The PDK used here is IHP SG13G2 with a modified .lib file: the timing, capacitance and power values were changed, while the .lef, .gds and wire RC files are unchanged. All results below are for the modified .lib, and differ from what the original PDK gives.

===== src/rtl/icache_types.sv =====
// Shared types and default geometry for the direct-mapped instruction cache.
package icache_types;

  localparam int S_INDEX_DEF  = 4;
  localparam int S_OFFSET_DEF = 5;
  localparam int TAG_W_DEF    = 32 - S_INDEX_DEF - S_OFFSET_DEF;
  localparam int LINE_W       = 256;

  typedef logic [LINE_W-1:0] line_t;

  typedef enum logic [1:0] {
    IDLE  = 2'd0,
    FETCH = 2'd1,
    FILL  = 2'd2
  } state_e;

endpackage


===== src/rtl/icache_array.sv =====
// Valid/tag/data storage for the icache: asynchronous read, write on fill,
// valid bits cleared by asynchronous reset (tag/data need no reset).
module icache_array
  import icache_types::*;
#(
  parameter int S_INDEX = S_INDEX_DEF,
  parameter int TAG_W   = TAG_W_DEF
) (
  input  logic               clk,
  input  logic               rst,
  input  logic               we_i,
  input  logic [S_INDEX-1:0] widx_i,
  input  logic [TAG_W-1:0]   wtag_i,
  input  line_t              wdata_i,
  input  logic [S_INDEX-1:0] ridx_i,
  output logic               rvalid_o,
  output logic [TAG_W-1:0]   rtag_o,
  output line_t              rdata_o
);

  localparam int SETS = 2 ** S_INDEX;

  logic [SETS-1:0]  valid_q;
  logic [TAG_W-1:0] tag_q  [SETS];
  line_t            data_q [SETS];

  always_ff @(posedge clk or negedge rst) begin
    if (!rst) begin
      valid_q <= '0;
    end else if (we_i) begin
      valid_q[widx_i] <= 1'b1;
    end
  end

  always_ff @(posedge clk) begin
    if (we_i) begin
      tag_q[widx_i]  <= wtag_i;
      data_q[widx_i] <= wdata_i;
    end
  end

  assign rvalid_o = valid_q[ridx_i];
  assign rtag_o   = tag_q[ridx_i];
  assign rdata_o  = data_q[ridx_i];

endmodule


===== src/rtl/icache.sv =====
// Direct-mapped read-only instruction cache with zero-cycle hits and one
// outstanding line fill. Optional hit/miss counters under ICACHE_PERF_EN.
module icache
  import icache_types::*;
#(
  parameter int S_INDEX  = S_INDEX_DEF,
  parameter int S_OFFSET = S_OFFSET_DEF
) (
  input  logic        clk,
  input  logic        rst,
  input  logic        inst_read,
  input  logic [31:0] inst_addr,
  output logic        inst_resp,
  output logic [31:0] inst_rdata,
  output logic        pmem_read,
  output logic [31:0] pmem_address,
  input  logic        pmem_resp,
  input  line_t       pmem_rdata
`ifdef ICACHE_PERF_EN
  ,
  output logic [31:0] hit_count,
  output logic [31:0] miss_count
`endif
);

  localparam int TAG_W = 32 - S_INDEX - S_OFFSET;

  state_e                state_q, state_d;
  logic [31-S_OFFSET:0]  line_q, line_d;

  logic [TAG_W-1:0]      req_tag;
  logic [S_INDEX-1:0]    req_idx;
  logic [S_OFFSET-3:0]   word_sel;
  logic                  arr_valid;
  logic [TAG_W-1:0]      arr_tag;
  line_t                 arr_line;
  logic                  hit;
  logic                  fill_we;
  logic                  hit_ev;
  logic                  miss_ev;
  logic                  unused_addr_bits;

  assign req_tag          = inst_addr[31:S_OFFSET+S_INDEX];
  assign req_idx          = inst_addr[S_OFFSET+S_INDEX-1:S_OFFSET];
  assign word_sel         = inst_addr[S_OFFSET-1:2];
  assign unused_addr_bits = ^inst_addr[1:0];

  icache_array #(
    .S_INDEX (S_INDEX),
    .TAG_W   (TAG_W)
  ) u_array (
    .clk      (clk),
    .rst      (rst),
    .we_i     (fill_we),
    .widx_i   (line_q[S_INDEX-1:0]),
    .wtag_i   (line_q[31-S_OFFSET:S_INDEX]),
    .wdata_i  (pmem_rdata),
    .ridx_i   (req_idx),
    .rvalid_o (arr_valid),
    .rtag_o   (arr_tag),
    .rdata_o  (arr_line)
  );

  assign hit = arr_valid && (arr_tag == req_tag);

  always_ff @(posedge clk or negedge rst) begin
    if (!rst) begin
      state_q <= IDLE;
      line_q  <= '0;
    end else begin
      state_q <= state_d;
      line_q  <= line_d;
    end
  end

  always_comb begin
    state_d      = state_q;
    line_d       = line_q;
    inst_resp    = 1'b0;
    inst_rdata   = '0;
    pmem_read    = 1'b0;
    pmem_address = '0;
    fill_we      = 1'b0;
    hit_ev       = 1'b0;
    miss_ev      = 1'b0;
    case (state_q)
      IDLE: begin
        if (inst_read) begin
          if (hit) begin
            inst_resp  = 1'b1;
            inst_rdata = arr_line[{word_sel, 5'b0} +: 32];
            hit_ev     = 1'b1;
          end else begin
            line_d  = inst_addr[31:S_OFFSET];
            state_d = FETCH;
            miss_ev = 1'b1;
          end
        end
      end
      FETCH: begin
        // Address comes only from the latched line so CPU address changes are ignored.
        pmem_read    = 1'b1;
        pmem_address = {line_q, {S_OFFSET{1'b0}}};
        if (pmem_resp) begin
          fill_we = 1'b1;
          state_d = FILL;
        end
      end
      FILL: begin
        state_d = IDLE;
      end
      default: begin
        state_d = IDLE;
      end
    endcase
  end

`ifdef ICACHE_PERF_EN
  logic [31:0] hit_cnt_q, miss_cnt_q;

  always_ff @(posedge clk or negedge rst) begin
    if (!rst) begin
      hit_cnt_q  <= '0;
      miss_cnt_q <= '0;
    end else begin
      if (hit_ev)  hit_cnt_q  <= hit_cnt_q + 32'd1;
      if (miss_ev) miss_cnt_q <= miss_cnt_q + 32'd1;
    end
  end

  assign hit_count  = hit_cnt_q;
  assign miss_count = miss_cnt_q;
`else
  logic unused_perf;
  assign unused_perf = hit_ev ^ miss_ev;
`endif

endmodule


===== config.mk =====
export PLATFORM = ihp-sg13g2
export DESIGN_NAME = icache
export DESIGN_NICKNAME = d
export VERILOG_FILES = /design/src/rtl/icache_types.sv /design/src/rtl/icache_array.sv /design/src/rtl/icache.sv
export SDC_FILE = /design/constraint.sdc
export NUM_CORES = 2
export LEC_CHECK = 0
export BUFFER_PORTS_ARGS = -buffer_cell sg13g2_buf_2
export CAP_MARGIN = 40
export CORE_ASPECT_RATIO = 1.25
export CORE_MARGIN = 20
export CORE_UTILIZATION = 61
export DETAILED_ROUTE_END_ITERATION = 10
export LIB_FILES = /design/modified/sg13g2_stdcell_typ_1p20V_25C.lib
export PLACE_DENSITY_LB_ADDON = 0.2
export SYNTH_ARGS = -nofsm -noshare
export SYNTH_HDL_FRONTEND = slang
export SYNTH_MEMORY_MAX_BITS = 65536
export SYNTH_SLANG_ARGS = --single-unit

===== constraint.sdc =====
create_clock -name clk -period 2.1 [get_ports clk]
set_clock_uncertainty 0.2 [all_clocks]
set_input_delay 0.21 -clock clk [delete_from_list [all_inputs] [get_ports clk]]
set_output_delay 0.21 -clock clk [all_outputs]
set_load 0.02 [all_outputs]

===== ihp-sg13g2_excerpts/config.mk =====
# Excerpt of ihp-sg13g2/config.mk
# The design's config.mk overrides what is set with ?=.
export DONT_USE_CELLS += \
sg13g2_lgcp_1 \
sg13g2_sighold \
sg13g2_slgcp_1 \
sg13g2_dfrbp_2
export IO_PLACER_V ?= Metal2
export IO_PLACER_H ?= Metal3
export CORE_MARGIN ?= 17.5
export PLACE_DENSITY ?= 0.65
export MIN_ROUTING_LAYER    ?= Metal2
export MAX_ROUTING_LAYER    ?= Metal5

===== ihp-sg13g2_excerpts/tech.lef =====
# Excerpt of ihp-sg13g2/lef/sg13g2_tech.lef
LAYER Metal2
  TYPE ROUTING ;
  DIRECTION VERTICAL ;
  PITCH 0.48 ;
  WIDTH 0.20 ;
END Metal2
LAYER Metal3
  TYPE ROUTING ;
  DIRECTION HORIZONTAL ;
  PITCH 0.42 ;
  WIDTH 0.20 ;
END Metal3
LAYER Metal4
  TYPE ROUTING ;
  DIRECTION VERTICAL ;
  PITCH 0.48 ;
  WIDTH 0.20 ;
END Metal4
LAYER Metal5
  TYPE ROUTING ;
  DIRECTION HORIZONTAL ;
  PITCH 0.42 ;
  WIDTH 0.20 ;
END Metal5
# Excerpt of ihp-sg13g2/lef/sg13g2_stdcell.lef
SITE CoreSite
  CLASS CORE ;
  SIZE 0.48 BY 3.78 ;
END CoreSite

===== ihp-sg13g2_excerpts/setRC.tcl =====
# Excerpt of ihp-sg13g2/setRC.tcl
# Resistance in kohm and capacitance in pF, per um of wire. Final timing uses extracted values instead.
set_layer_rc -layer Metal2 -resistance 2.53519E-03 -capacitance 1.69121E-04
set_layer_rc -layer Metal3 -resistance 1.54329E-03 -capacitance 1.82832E-04
set_layer_rc -layer Metal4 -resistance 6.31424E-04 -capacitance 1.66454E-04
set_layer_rc -layer Metal5 -resistance 6.84051E-04 -capacitance 8.57431E-05
set_wire_rc -signal -resistance 2.07259E-03 -capacitance 1.73072E-04
set_wire_rc -clock -resistance 2.48603E-03 -capacitance 1.44812E-04

===== ihp-sg13g2_excerpts/modified/cells.lib =====
/* modified .lib (not the original values) */
/* An excerpt, not the whole library; the values are the modified ones that the flow read. It holds,
   for a selection of cell families, the type with the most instances after synthesis. Some cells of
   the worst setup path after layout are included. Delay tables are given for some arcs of that
   path, cut to the rows and columns near its slews and loads. Where several tables fit an arc's
   edges, the slowest sets its delay; tables that set no delay on this path are left out. Further
   tables are examples, with their first few index points only. Other cells, attributes and tables
   are omitted. */
/* /design/modified/sg13g2_stdcell_typ_1p20V_25C.lib (modified) */
library (sg13g2_stdcell_typ_1p20V_25C) {
  delay_model : table_lookup;
  capacitive_load_unit (1,pf);
  leakage_power_unit : "1pW";
  time_unit : "1ns";
  voltage_unit : "1V";
  input_threshold_pct_fall : 50;
  input_threshold_pct_rise : 50;
  nom_voltage : 1.2;
  output_threshold_pct_fall : 50;
  output_threshold_pct_rise : 50;
  slew_lower_threshold_pct_fall : 20;
  slew_lower_threshold_pct_rise : 20;
  slew_upper_threshold_pct_fall : 80;
  slew_upper_threshold_pct_rise : 80;
  power_lut_template (POWER_7x7ds1) {
    variable_1 : input_transition_time;
    variable_2 : total_output_net_capacitance;
  }
  lu_table_template (TIMING_DELAY_7x7ds1) {
    variable_1 : input_net_transition;
    variable_2 : total_output_net_capacitance;
  }
  power_lut_template (passive_POWER_7x1ds1) {
    variable_1 : input_transition_time;
  }
  cell (sg13g2_a21oi_1) {
    area : 9.072;
    cell_leakage_power : 183.163;
    pin (Y) {
      direction : "output";
      function : "!((A1*A2)+B1)";
      max_capacitance : 0.3;
      timing () {
        related_pin : "A1";
        timing_sense : negative_unate;
        timing_type : combinational;
        cell_rise (TIMING_DELAY_7x7ds1) {
          index_1 ("0.0186, 0.0966, 0.174");
          index_2 ("0.001, 0.0234");
          values ( \
            "0.0300225, 0.11437", \
            "0.0464946, 0.135144", \
            "0.0555114, 0.152609" \
          );
        }
      }
    }
    pin (A1) {
      direction : "input";
      capacitance : 0.00262211;
    }
    pin (A2) {
      direction : "input";
      capacitance : 0.00265306;
    }
    pin (B1) {
      direction : "input";
      capacitance : 0.00250411;
    }
  }
  cell (sg13g2_and2_1) {
    area : 9.072;
    cell_leakage_power : 279.348;
    pin (X) {
      direction : "output";
      function : "(A*B)";
      max_capacitance : 0.3;
      timing () {
        related_pin : "A";
        timing_sense : positive_unate;
        timing_type : combinational;
        cell_rise (TIMING_DELAY_7x7ds1) {
          index_1 ("0.0186, 0.0966");
          index_2 ("0.001, 0.0234");
          values ( \
            "0.0437563, 0.0891541", \
            "0.0650016, 0.111042" \
          );
        }
      }
    }
    pin (A) {
      direction : "input";
      capacitance : 0.00239001;
    }
    pin (B) {
      direction : "input";
      capacitance : 0.00238395;
    }
  }
  cell (sg13g2_buf_1) {
    area : 7.2576;
    cell_leakage_power : 159.96;
    pin (X) {
      direction : "output";
      function : "A";
      max_capacitance : 0.3;
      internal_power () {
        related_pin : "A";
        rise_power (POWER_7x7ds1) {
          index_1 ("0.0186, 0.0966");
          index_2 ("0.001, 0.0234, 0.039");
          values ( \
            "0.00520012, 0.00557322, 0.00556364", \
            "0.00495318, 0.00525899, 0.00532888" \
          );
        }
      }
    }
    pin (A) {
      direction : "input";
      capacitance : 0.00255763;
    }
  }
  cell (sg13g2_buf_2) {
    area : 9.072;
    pin (X) {
      direction : "output";
      function : "A";
      max_capacitance : 0.6;
      timing () {
        related_pin : "A";
        timing_sense : positive_unate;
        timing_type : combinational;
        cell_rise (TIMING_DELAY_7x7ds1) {
          index_1 ("0.0186, 0.0966, 0.174");
          index_2 ("0.001, 0.0468");
          values ( \
            "0.0370051, 0.0832933", \
            "0.0617155, 0.108717", \
            "0.0777038, 0.125683" \
          );
        }
        cell_fall (TIMING_DELAY_7x7ds1) {
          index_1 ("0.0966, 0.174, 0.3294");
          index_2 ("0.001, 0.0468, 0.078");
          values ( \
            "0.0642369, 0.105698, 0.128946", \
            "0.0799801, 0.122699, 0.146047", \
            "0.10219, 0.148049, 0.171359" \
          );
        }
      }
    }
    pin (A) {
      direction : "input";
      capacitance : 0.00295976;
    }
  }
  cell (sg13g2_dfrbpq_1) {
    area : 48.9888;
    cell_leakage_power : 990.401;
    pin (Q) {
      direction : "output";
      function : "IQ";
      max_capacitance : 0.3;
      timing () {
        related_pin : "CLK";
        timing_sense : non_unate;
        timing_type : rising_edge;
        cell_rise (TIMING_DELAY_7x7ds1) {
          index_1 ("0.0186, 0.0966");
          index_2 ("0.001, 0.0234, 0.039");
          values ( \
            "0.137555, 0.194969, 0.233087", \
            "0.170617, 0.228538, 0.266758" \
          );
        }
      }
    }
    pin (CLK) {
      direction : "input";
      capacitance : 0.00301895;
      internal_power () {
        rise_power (passive_POWER_7x1ds1) {
          index_1 ("0.0186, 0.0966");
          values ( \
            "0.00950025, 0.00916803" \
          );
        }
      }
    }
    pin (D) {
      direction : "input";
      capacitance : 0.00154739;
    }
    pin (RESET_B) {
      direction : "input";
      capacitance : 0.00554446;
    }
    ff (IQ,IQN) {
      clear : "RESET_B'";
      clocked_on : "CLK";
      next_state : "D";
    }
  }
  cell (sg13g2_inv_1) {
    area : 5.4432;
    cell_leakage_power : 85.0543;
    pin (Y) {
      direction : "output";
      function : "!(A)";
      max_capacitance : 0.3;
      timing () {
        related_pin : "A";
        timing_sense : negative_unate;
        timing_type : combinational;
        cell_rise (TIMING_DELAY_7x7ds1) {
          index_1 ("0.0186, 0.0966");
          index_2 ("0.001, 0.0234");
          values ( \
            "0.0125445, 0.0517871", \
            "0.0242984, 0.0777012" \
          );
        }
      }
    }
    pin (A) {
      direction : "input";
      capacitance : 0.0031542;
    }
  }
  cell (sg13g2_mux2_1) {
    area : 18.144;
    cell_leakage_power : 539.482;
    pin (X) {
      direction : "output";
      function : "(!S*A0)+(S*A1)";
      max_capacitance : 0.3;
      internal_power () {
        related_pin : "S";
        rise_power (POWER_7x7ds1) {
          index_1 ("0.0186, 0.0966");
          index_2 ("0.001, 0.0234");
          values ( \
            "0.00608144, 0.00633644", \
            "0.00602024, 0.00626231" \
          );
        }
      }
    }
    pin (A0) {
      direction : "input";
      capacitance : 0.00358691;
    }
    pin (A1) {
      direction : "input";
      capacitance : 0.00372115;
    }
    pin (S) {
      direction : "input";
      capacitance : 0.0065149;
    }
  }
  cell (sg13g2_mux4_1) {
    area : 38.1024;
    pin (X) {
      direction : "output";
      function : "(A0*(!S0*!S1))+(A1*(S0*!S1))+(A2*(!S0*S1))+(A3*(S0*S1))";
      max_capacitance : 0.3;
      timing () {
        related_pin : "S0";
        timing_sense : negative_unate;
        timing_type : combinational;
        when : "(A2 * !A3 * S1)";
        cell_fall (TIMING_DELAY_7x7ds1) {
          index_1 ("0.0186, 0.0966");
          index_2 ("0.001, 0.0234");
          values ( \
            "0.192887, 0.273021", \
            "0.232084, 0.312079" \
          );
        }
      }
    }
    pin (A0) {
      direction : "input";
      capacitance : 0.0035893;
    }
    pin (A1) {
      direction : "input";
      capacitance : 0.00356006;
    }
    pin (A2) {
      direction : "input";
      capacitance : 0.00358755;
    }
    pin (A3) {
      direction : "input";
      capacitance : 0.00366722;
    }
    pin (S0) {
      direction : "input";
      capacitance : 0.0106409;
    }
    pin (S1) {
      direction : "input";
      capacitance : 0.00647328;
    }
  }
  cell (sg13g2_nand2_1) {
    area : 7.2576;
    cell_leakage_power : 90.9951;
    pin (Y) {
      direction : "output";
      function : "!(A*B)";
      max_capacitance : 0.3;
    }
    pin (A) {
      direction : "input";
      capacitance : 0.00274163;
    }
    pin (B) {
      direction : "input";
      capacitance : 0.00282921;
    }
  }
  cell (sg13g2_nand4_1) {
    area : 10.8864;
    pin (Y) {
      direction : "output";
      function : "!(A*B*C*D)";
      max_capacitance : 0.3;
      timing () {
        related_pin : "A";
        timing_sense : negative_unate;
        timing_type : combinational;
        cell_fall (TIMING_DELAY_7x7ds1) {
          index_1 ("0.0186, 0.0966");
          index_2 ("0.001, 0.0234");
          values ( \
            "0.0548565, 0.226762", \
            "0.0799524, 0.258721" \
          );
        }
      }
    }
    pin (A) {
      direction : "input";
      capacitance : 0.00272748;
    }
    pin (B) {
      direction : "input";
      capacitance : 0.00285982;
    }
    pin (C) {
      direction : "input";
      capacitance : 0.00287762;
    }
    pin (D) {
      direction : "input";
      capacitance : 0.00284937;
    }
  }
  cell (sg13g2_nor2_1) {
    area : 7.2576;
    cell_leakage_power : 130.19;
    pin (Y) {
      direction : "output";
      function : "!(A+B)";
      max_capacitance : 0.3;
    }
    pin (A) {
      direction : "input";
      capacitance : 0.00352719;
    }
    pin (B) {
      direction : "input";
      capacitance : 0.00338611;
    }
  }
  cell (sg13g2_nor4_2) {
    area : 21.7728;
    pin (Y) {
      direction : "output";
      function : "!(A+B+C+D)";
      max_capacitance : 0.6;
      timing () {
        related_pin : "D";
        timing_sense : negative_unate;
        timing_type : combinational;
        cell_rise (TIMING_DELAY_7x7ds1) {
          index_1 ("0.0966, 0.174");
          index_2 ("0.001, 0.0468");
          values ( \
            "0.0631722, 0.266838", \
            "0.0762193, 0.28677" \
          );
        }
      }
    }
    pin (A) {
      direction : "input";
      capacitance : 0.0066803;
    }
    pin (B) {
      direction : "input";
      capacitance : 0.00663191;
    }
    pin (C) {
      direction : "input";
      capacitance : 0.00657959;
    }
    pin (D) {
      direction : "input";
      capacitance : 0.00641941;
    }
  }
  cell (sg13g2_o21ai_1) {
    area : 9.072;
    cell_leakage_power : 268.477;
    pin (Y) {
      direction : "output";
      function : "!((A1+A2)*B1)";
      max_capacitance : 0.3;
      timing () {
        related_pin : "A1";
        timing_sense : negative_unate;
        timing_type : combinational;
        cell_rise (TIMING_DELAY_7x7ds1) {
          index_1 ("0.0186, 0.0966");
          index_2 ("0.001, 0.0234");
          values ( \
            "0.0427786, 0.143121", \
            "0.0610229, 0.16386" \
          );
        }
      }
    }
    pin (A1) {
      direction : "input";
      capacitance : 0.003911;
    }
    pin (A2) {
      direction : "input";
      capacitance : 0.0038751;
    }
    pin (B1) {
      direction : "input";
      capacitance : 0.00372317;
    }
  }
  cell (sg13g2_or2_1) {
    area : 9.072;
    cell_leakage_power : 282.642;
    pin (X) {
      direction : "output";
      function : "(A+B)";
      max_capacitance : 0.3;
    }
    pin (A) {
      direction : "input";
      capacitance : 0.00271563;
    }
    pin (B) {
      direction : "input";
      capacitance : 0.00252683;
    }
  }
  cell (sg13g2_or2_2) {
    area : 10.8864;
    pin (X) {
      direction : "output";
      function : "(A+B)";
      max_capacitance : 0.6;
      timing () {
        related_pin : "A";
        timing_sense : positive_unate;
        timing_type : combinational;
        cell_fall (TIMING_DELAY_7x7ds1) {
          index_1 ("0.0186, 0.0966, 0.174");
          index_2 ("0.001, 0.0468");
          values ( \
            "0.0771642, 0.127372", \
            "0.096784, 0.147325", \
            "0.111943, 0.163175" \
          );
        }
      }
    }
    pin (A) {
      direction : "input";
      capacitance : 0.0027017;
    }
    pin (B) {
      direction : "input";
      capacitance : 0.00251199;
    }
  }
  cell (sg13g2_tiehi) {
    area : 7.2576;
    cell_leakage_power : 118.455;
    pin (L_HI) {
      direction : "output";
      function : "1";
    }
  }
  cell (sg13g2_xnor2_1) {
    area : 14.5152;
    cell_leakage_power : 333.052;
    pin (Y) {
      direction : "output";
      function : "!(A^B)";
      max_capacitance : 0.3;
      timing () {
        related_pin : "B";
        timing_sense : non_unate;
        timing_type : combinational;
        cell_rise (TIMING_DELAY_7x7ds1) {
          index_1 ("0.0186, 0.0966");
          index_2 ("0.001, 0.0234");
          values ( \
            "0.0513826, 0.196429", \
            "0.0822286, 0.235683" \
          );
        }
      }
    }
    pin (A) {
      direction : "input";
      capacitance : 0.00736454;
    }
    pin (B) {
      direction : "input";
      capacitance : 0.00666569;
    }
  }
}

(results with the modified .lib)
Cells and area after synthesis, for the excerpt's cell types
- cells by type (cell type ; number ; area (um^2)):
    mux2_1 ; 4572 ; 82954.4
    dfrbpq_1 ; 4509 ; 220890.5
    mux4_1 ; 1399 ; 53305.3
    buf_1 ; 1096 ; 7954.3
    buf_2 ; 169 ; 1533.2
    a21oi_1 ; 90 ; 816.5
    nor2_1 ; 66 ; 479.0
    and2_1 ; 58 ; 526.2
    nand2_1 ; 41 ; 297.6
    o21ai_1 ; 34 ; 308.4
    xnor2_1 ; 22 ; 319.3
    or2_1 ; 16 ; 145.2
    inv_1 ; 8 ; 43.5
    nand4_1 ; 4 ; 43.5
    nor4_2 ; 3 ; 65.3
    or2_2 ; 2 ; 21.8
    tiehi ; 1 ; 7.3
    types not in the excerpt (20) ; 313 ; 5203.6
    all cells ; 12403 ; 374914.8

Slew, load and delay along the final worst setup path
Extracted parasitics: loads include the wires, and delays are computed at the effective capacitance, not at the whole load.
- path kind: input port to output port
- arrival at the input port: 0.2100 ns
- arc by arc (cell type ; arc ; edge in and out ; wire delay to the input (ns) ; input slew (ns) ; fanout ; load capacitance (pF) ; arc delay (ns)):
    buf_2 ; A->X ; rise->rise ; 0.0000 ; 0.0001 ; 2 ; 0.0340 ; 0.0638
    buf_16 ; A->X ; rise->rise ; 0.0009 ; 0.0515 ; 6 ; 0.1023 ; 0.0586
    buf_2 ; A->X ; rise->rise ; 0.0028 ; 0.0260 ; 4 ; 0.0467 ; 0.0851
    buf_8 ; A->X ; rise->rise ; 0.0008 ; 0.0674 ; 4 ; 0.0492 ; 0.0645
    mux4_1 ; S0->X ; rise->fall ; 0.0009 ; 0.0253 ; 1 ; 0.0067 ; 0.2167
    mux2_1 ; A0->X ; fall->fall ; 0.0001 ; 0.0477 ; 1 ; 0.0075 ; 0.1294
    mux2_2 ; A0->X ; fall->fall ; 0.0001 ; 0.0463 ; 1 ; 0.0076 ; 0.1405
    xnor2_1 ; B->Y ; fall->rise ; 0.0000 ; 0.0426 ; 1 ; 0.0154 ; 0.1555
    buf_2 ; A->X ; rise->rise ; 0.0004 ; 0.1661 ; 1 ; 0.0095 ; 0.0850
    nand4_1 ; A->Y ; rise->fall ; 0.0002 ; 0.0242 ; 1 ; 0.0084 ; 0.1139
    nor4_2 ; D->Y ; fall->rise ; 0.0001 ; 0.1213 ; 1 ; 0.0062 ; 0.0906
    nand4_1 ; A->Y ; rise->fall ; 0.0001 ; 0.0895 ; 1 ; 0.0212 ; 0.2378
    buf_2 ; A->X ; fall->fall ; 0.0007 ; 0.2490 ; 2 ; 0.0225 ; 0.1111
    or2_2 ; A->X ; fall->fall ; 0.0008 ; 0.0350 ; 1 ; 0.0406 ; 0.1234
    buf_16 ; A->X ; fall->fall ; 0.0019 ; 0.0594 ; 3 ; 0.1016 ; 0.0621
    nor2_2 ; B->Y ; fall->rise ; 0.0091 ; 0.0288 ; 1 ; 0.0511 ; 0.1330
    buf_8 ; A->X ; rise->rise ; 0.0036 ; 0.1621 ; 1 ; 0.0148 ; 0.0792
    buf_8 ; A->X ; rise->rise ; 0.0003 ; 0.0184 ; 1 ; 0.0242 ; 0.0427
- arrival time: 2.2260 ns
- required time: 1.6900 ns
- setup slack: -0.5360 ns

(results with the modified .lib)
==> report_table.html <==
<table>
<tr><th>Metric</th><th>Value</th></tr>
<tr><th colspan="2">Status</th></tr>
<tr><td>Result of the run</td><td>finished with violations</td></tr>
<tr><td>Violated checks</td><td>max-fanout violations, negative setup slack</td></tr>
<tr><th colspan="2">Synthesis</th></tr>
<tr><td>Number of warnings printed during yosys synthesis</td><td>1</td></tr>
<tr><td>Cell type contributing the most total cell area after synthesis</td><td>sg13g2_dfrbpq_1</td></tr>
<tr><td>Number of library cell types mapped by synthesis</td><td>37</td></tr>
<tr><td>Leading cell types by total area after synthesis</td><td>sg13g2_dfrbpq_1, sg13g2_mux2_1, sg13g2_mux4_1</td></tr>
<tr><td>Share of the synthesized area in the top cell type</td><td>about three fifths</td></tr>
<tr><td>Leading register cell type out of synthesis</td><td>sg13g2_dfrbpq_1</td></tr>
<tr><td>Mean instance size in the synthesized netlist</td><td>~30 sq um</td></tr>
<tr><td>Flip-flop and latch count after synthesis</td><td>4,509</td></tr>
<tr><td>Sequential element share of the synthesized area</td><td>about three fifths</td></tr>
<tr><td>Number of standard cells after synthesis</td><td>12,400</td></tr>
<tr><td>Top post-synthesis cells by count</td><td>sg13g2_mux2_1, sg13g2_dfrbpq_1, sg13g2_mux4_1</td></tr>
<tr><td>Most frequent cell after synthesis</td><td>sg13g2_mux2_1</td></tr>
<tr><td>Netlist Area Pre-Place</td><td>roughly 370,000 sq um</td></tr>
<tr><th colspan="2">Floorplanning</th></tr>
<tr><td>Number of cell rows</td><td>approximately 230</td></tr>
<tr><td>Die X</td><td>between 700 and 800 um</td></tr>
<tr><td>Top-level port count</td><td>roughly 360</td></tr>
<tr><td>Area of the die</td><td>around 680,000 sq um</td></tr>
<tr><td>Core Box Area</td><td>just over 600,000 sq um</td></tr>
<tr><td>Initial core utilization</td><td>61.3%</td></tr>
<tr><td>Vertical die dimension</td><td>917 um</td></tr>
<tr><td>Number of tapcells</td><td>0</td></tr>
<tr><th colspan="2">Drt</th></tr>
<tr><td>First-pass iteration count of the detailed router</td><td>5</td></tr>
<tr><td>Total routed wire length on the Metal2 layer</td><td>between 400,000 and 500,000 um</td></tr>
<tr><td>Iteration-0 DRC Markers</td><td>roughly 5,900</td></tr>
<tr><td>Metal4 routed wirelength</td><td>~15,000 um</td></tr>
<tr><td>Ratio of routed vias to standard cells</td><td>slightly above 6</td></tr>
<tr><td>Uppermost layer routed</td><td>Metal5</td></tr>
<tr><td>DR WL Metal3</td><td>roughly 360,000 um</td></tr>
<tr><td>Routed wire length per instance</td><td>just over 40 um</td></tr>
<tr><td>Final WL</td><td>about 800,000 um</td></tr>
<tr><td>Via count of the routed design</td><td>~120k</td></tr>
<tr><td>Number of design rule violations left after detail routing</td><td>0</td></tr>
<tr><td>Routed Antenna Nets</td><td>0</td></tr>
<tr><th colspan="2">Pwr</th></tr>
<tr><td>Worst vdd ir</td><td>around 21,000 uV</td></tr>
<tr><td>Power per Cell Area</td><td>approximately 600 nW/um^2</td></tr>
<tr><td>Pleak</td><td>between 20,000 and 30,000 nW</td></tr>
<tr><td>Power consumption</td><td>between 200 and 300 mW</td></tr>
<tr><th colspan="2">Critical path</th></tr>
<tr><td>Critical Path Sink Type</td><td>output port</td></tr>
<tr><td>Worst path required time</td><td>around 1.7 ns</td></tr>
<tr><td>Crit start category</td><td>input port</td></tr>
<tr><td>Endpoint arrival time on the critical path</td><td>around 2.2 ns</td></tr>
<tr><td>Slowest stage delay, CP</td><td>approximately 0.24 ns</td></tr>
<tr><td>Cell type with the highest occurrence count on the critical path</td><td>sg13g2_buf_2</td></tr>
<tr><td>Critical-path top delay cell</td><td>sg13g2_nand4_1</td></tr>
<tr><td>Crit Path Class</td><td>input port to output port</td></tr>
<tr><td>Reg2Reg Setup Slack</td><td>-0.03 ns</td></tr>
<tr><td>Largest fanout on the critical path</td><td>6</td></tr>
<tr><td>Critical-path cell list</td><td>buf_2 -&gt; buf_16 -&gt; buf_2 -&gt; buf_8 -&gt; mux4_1 -&gt; mux2_1 -&gt; mux2_2 -&gt; xnor2_1 -&gt; buf_2 -&gt; nand4_1 -&gt; nor4_2 -&gt; nand4_1 -&gt; buf_2 -&gt; or2_2 -&gt; buf_16 -&gt; nor2_2 -&gt; buf_8 -&gt; buf_8</td></tr>
<tr><th colspan="2">CTS</th></tr>
<tr><td>Clk pin slew, worst setup/hold paths</td><td>approximately 0.02 ns</td></tr>
<tr><td>Buffer levels on the longest clock path</td><td>4</td></tr>
<tr><td>Total clock sinks</td><td>4,509</td></tr>
<tr><td>Root Driver</td><td>sg13g2_buf_16</td></tr>
<tr><td>Clock latency reported for the late side of the worst-skew pair</td><td>about 0.35 ns</td></tr>
<tr><td>CTS tree</td><td>built</td></tr>
<tr><td>Inserted Clock Buffers</td><td>around 700</td></tr>
<tr><td>H-tree lvl count</td><td>7</td></tr>
<tr><th colspan="2">GRT</th></tr>
<tr><td>Initial antenna violation count</td><td>89</td></tr>
<tr><td>First-pass GRT wire length</td><td>between 1,000,000 and 1,500,000 um</td></tr>
<tr><td>Total congestion overflow</td><td>0</td></tr>
<tr><td>GR Util All Layers</td><td>approximately 14%</td></tr>
<tr><td>Pin count of the biggest net entering global routing</td><td>17</td></tr>
<tr><td>Vias in the first global route</td><td>approximately 130k</td></tr>
<tr><th colspan="2">Timing</th></tr>
<tr><td>Number of max-fanout violations in the final report</td><td>8</td></tr>
<tr><td>Worst max-slew margin expressed relative to the limit</td><td>83.4%</td></tr>
<tr><td>Slew @ Worst Pin</td><td>0.415 ns</td></tr>
<tr><td>Max Clock Freq</td><td>0.379 GHz</td></tr>
<tr><td>Worst hold slack</td><td>between 0.04 and 0.05 ns</td></tr>
<tr><td>Finish-stage setup viols</td><td>52</td></tr>
<tr><td>Pins over their slew limit</td><td>0</td></tr>
<tr><td>Share of the clock period used by the worst path after layout</td><td>126%</td></tr>
<tr><td>Post-route worst setup slack</td><td>-0.536 ns</td></tr>
<tr><td>Unrepaired setup endpoints after global routing</td><td>yes</td></tr>
<tr><td>Count of final hold-check violations</td><td>0</td></tr>
<tr><td>Tmin final</td><td>2.64 ns</td></tr>
<tr><th colspan="2">Layout</th></tr>
<tr><td>Fraction of final layout cells sized beyond drive strength 1</td><td>approximately 11%</td></tr>
<tr><td>Count of nets after finishing</td><td>between 15,000 and 20,000</td></tr>
<tr><td>Utilization of the core after routing</td><td>about three quarters</td></tr>
<tr><td>Fillers</td><td>about 21,000</td></tr>
<tr><td>Footprint of the multi-input gates</td><td>between 100,000 and 150,000 sq um</td></tr>
<tr><td>Area growth from synthesis to layout</td><td>24.5%</td></tr>
<tr><td>Sequential standard cell area</td><td>around 220,000 sq um</td></tr>
<tr><th colspan="2">Min path</th></tr>
<tr><td>Worst Hold Class</td><td>flip-flop to flip-flop</td></tr>
<tr><th colspan="2">Placed design</th></tr>
<tr><td>Quantity of I/O buffers inserted on ports</td><td>350</td></tr>
<tr><td>Sum of net half-perimeters after detailed placement</td><td>around 600,000 um</td></tr>
<tr><td>Routability congestion estimate from global placement</td><td>about 0.49</td></tr>
<tr><th colspan="2">Run</th></tr>
<tr><td>Maximum Capacitance Violations</td><td>0</td></tr>
</table>
[routing by layer]
metal   global-route usage (%)  up-vias
Metal1                       -    61100
Metal2                    34.2    57700
Metal3                    23.9     1741
Metal4                   0.268      128
Metal5                       0        -
[cells in the final DEF (no fill, tap or decap), types with 3 or more instances in the layout]
master	instances
sg13g2_dlygate4sd3_1	571
sg13g2_nor3_1	8
sg13g2_nand2b_1	21
sg13g2_mux2_2	6
sg13g2_nand2_1	41
sg13g2_or2_1	16
sg13g2_buf_2	861
sg13g2_buf_16	799
sg13g2_nor2b_1	34
sg13g2_dfrbpq_2	5
sg13g2_a21oi_1	90
sg13g2_tielo	5
sg13g2_nor2_1	34
sg13g2_nor2_2	32
sg13g2_xor2_1	10
sg13g2_antennanp	18
sg13g2_buf_4	256
sg13g2_nor4_2	3
sg13g2_nand4_1	4
sg13g2_nand3_1	6
sg13g2_buf_1	1397
sg13g2_xnor2_1	22
sg13g2_o21ai_1	34
sg13g2_buf_8	244
sg13g2_mux4_1	1399
sg13g2_dfrbpq_1	4504
sg13g2_tiehi	4464
sg13g2_and2_1	58
sg13g2_inv_1	7
sg13g2_mux2_1	4572
[final cells by class]
| cell class | count | area share, % |
|---|---|---|
| inverter | 8 | 0.0120 |
| tie | 4469 | 6.95 |
| clock buffer | 778 | 7.55 |
| sequential | 4509 | 47.3 |
| timing repair buffer | 3350 | 8.08 |
| multi-input combinational | 6405 | 30.1 |
| antenna | 18 | 0.0210 |
[report_power, final]
part	switching [mW]	internal [mW]
Clock	28.7	49.0
Combinational	17.4	22.9
Sequential	15.8	145
[flip-flops by register name, summed over array words and instances, names as in the netlist]
register and cells:
u_array.data_q 4096, u_array.valid_q 16, line_q 27, u_array.tag_q 368, state_q 2
[worst max-delay path: cells and delay by family]
family	cells	cell delay, ns
simple gates	5	0.69
buf+inv	9	0.64
mux	3	0.49
xor+xnor	1	0.16
[metrics by stage]
step	cell area (sq um)	TNS [ns]	std cells	worst slack [ns]
6_report	467000	-16.65	19500	-0.536
5_1_grt	467000	-33.49	19500	-0.946
4_1_cts	467000	-27.35	19500	-0.851
3_5_place_dp	422000	-30.68	18200	-0.741
3_3_place_gp	422000	-27.25	18200	-0.687
2_1_floorplan	407000	0	16900	0.162
[repair_timing]
action | in CTS | in global routing
pin swaps | 24 | 5
setup buffers | 5 | 3
endpoints found under the hold margin | 4168 | 0
hold buffers | 571 | 0
setup endpoints to repair | 61 | 64
resized for setup | 55 | 12
[logic make-up after synthesis]
logic type / count (synthesis) / synth area share, %
AO/OA/AOI/OAI: 130 / 0.320
buffers and inverters: 1487 / 3.65
XOR/XNOR: 32 / 0.124
AND/OR/NAND/NOR: 266 / 0.612
other: 2 / 0.00387
flip-flops: 4509 / 58.9
multiplexers: 5977 / 36.4
[worst paths after layout]
check                      cells past startpoint            startpoint                   to
setup reg to reg                              15  u_array.tag_q[12][2]           line_q[22]
hold reg to reg                                1   u_array.valid_q[15]  u_array.valid_q[15]
setup / recovery                              18          inst_addr[7]        inst_rdata[3]
hold / removal                                 1   u_array.valid_q[15]  u_array.valid_q[15]
max in group asynchronous                      5                   rst            line_q[0]
min in group asynchronous                      3                   rst           line_q[16]
No activity file was read; power rests on OpenSTA's default activity.
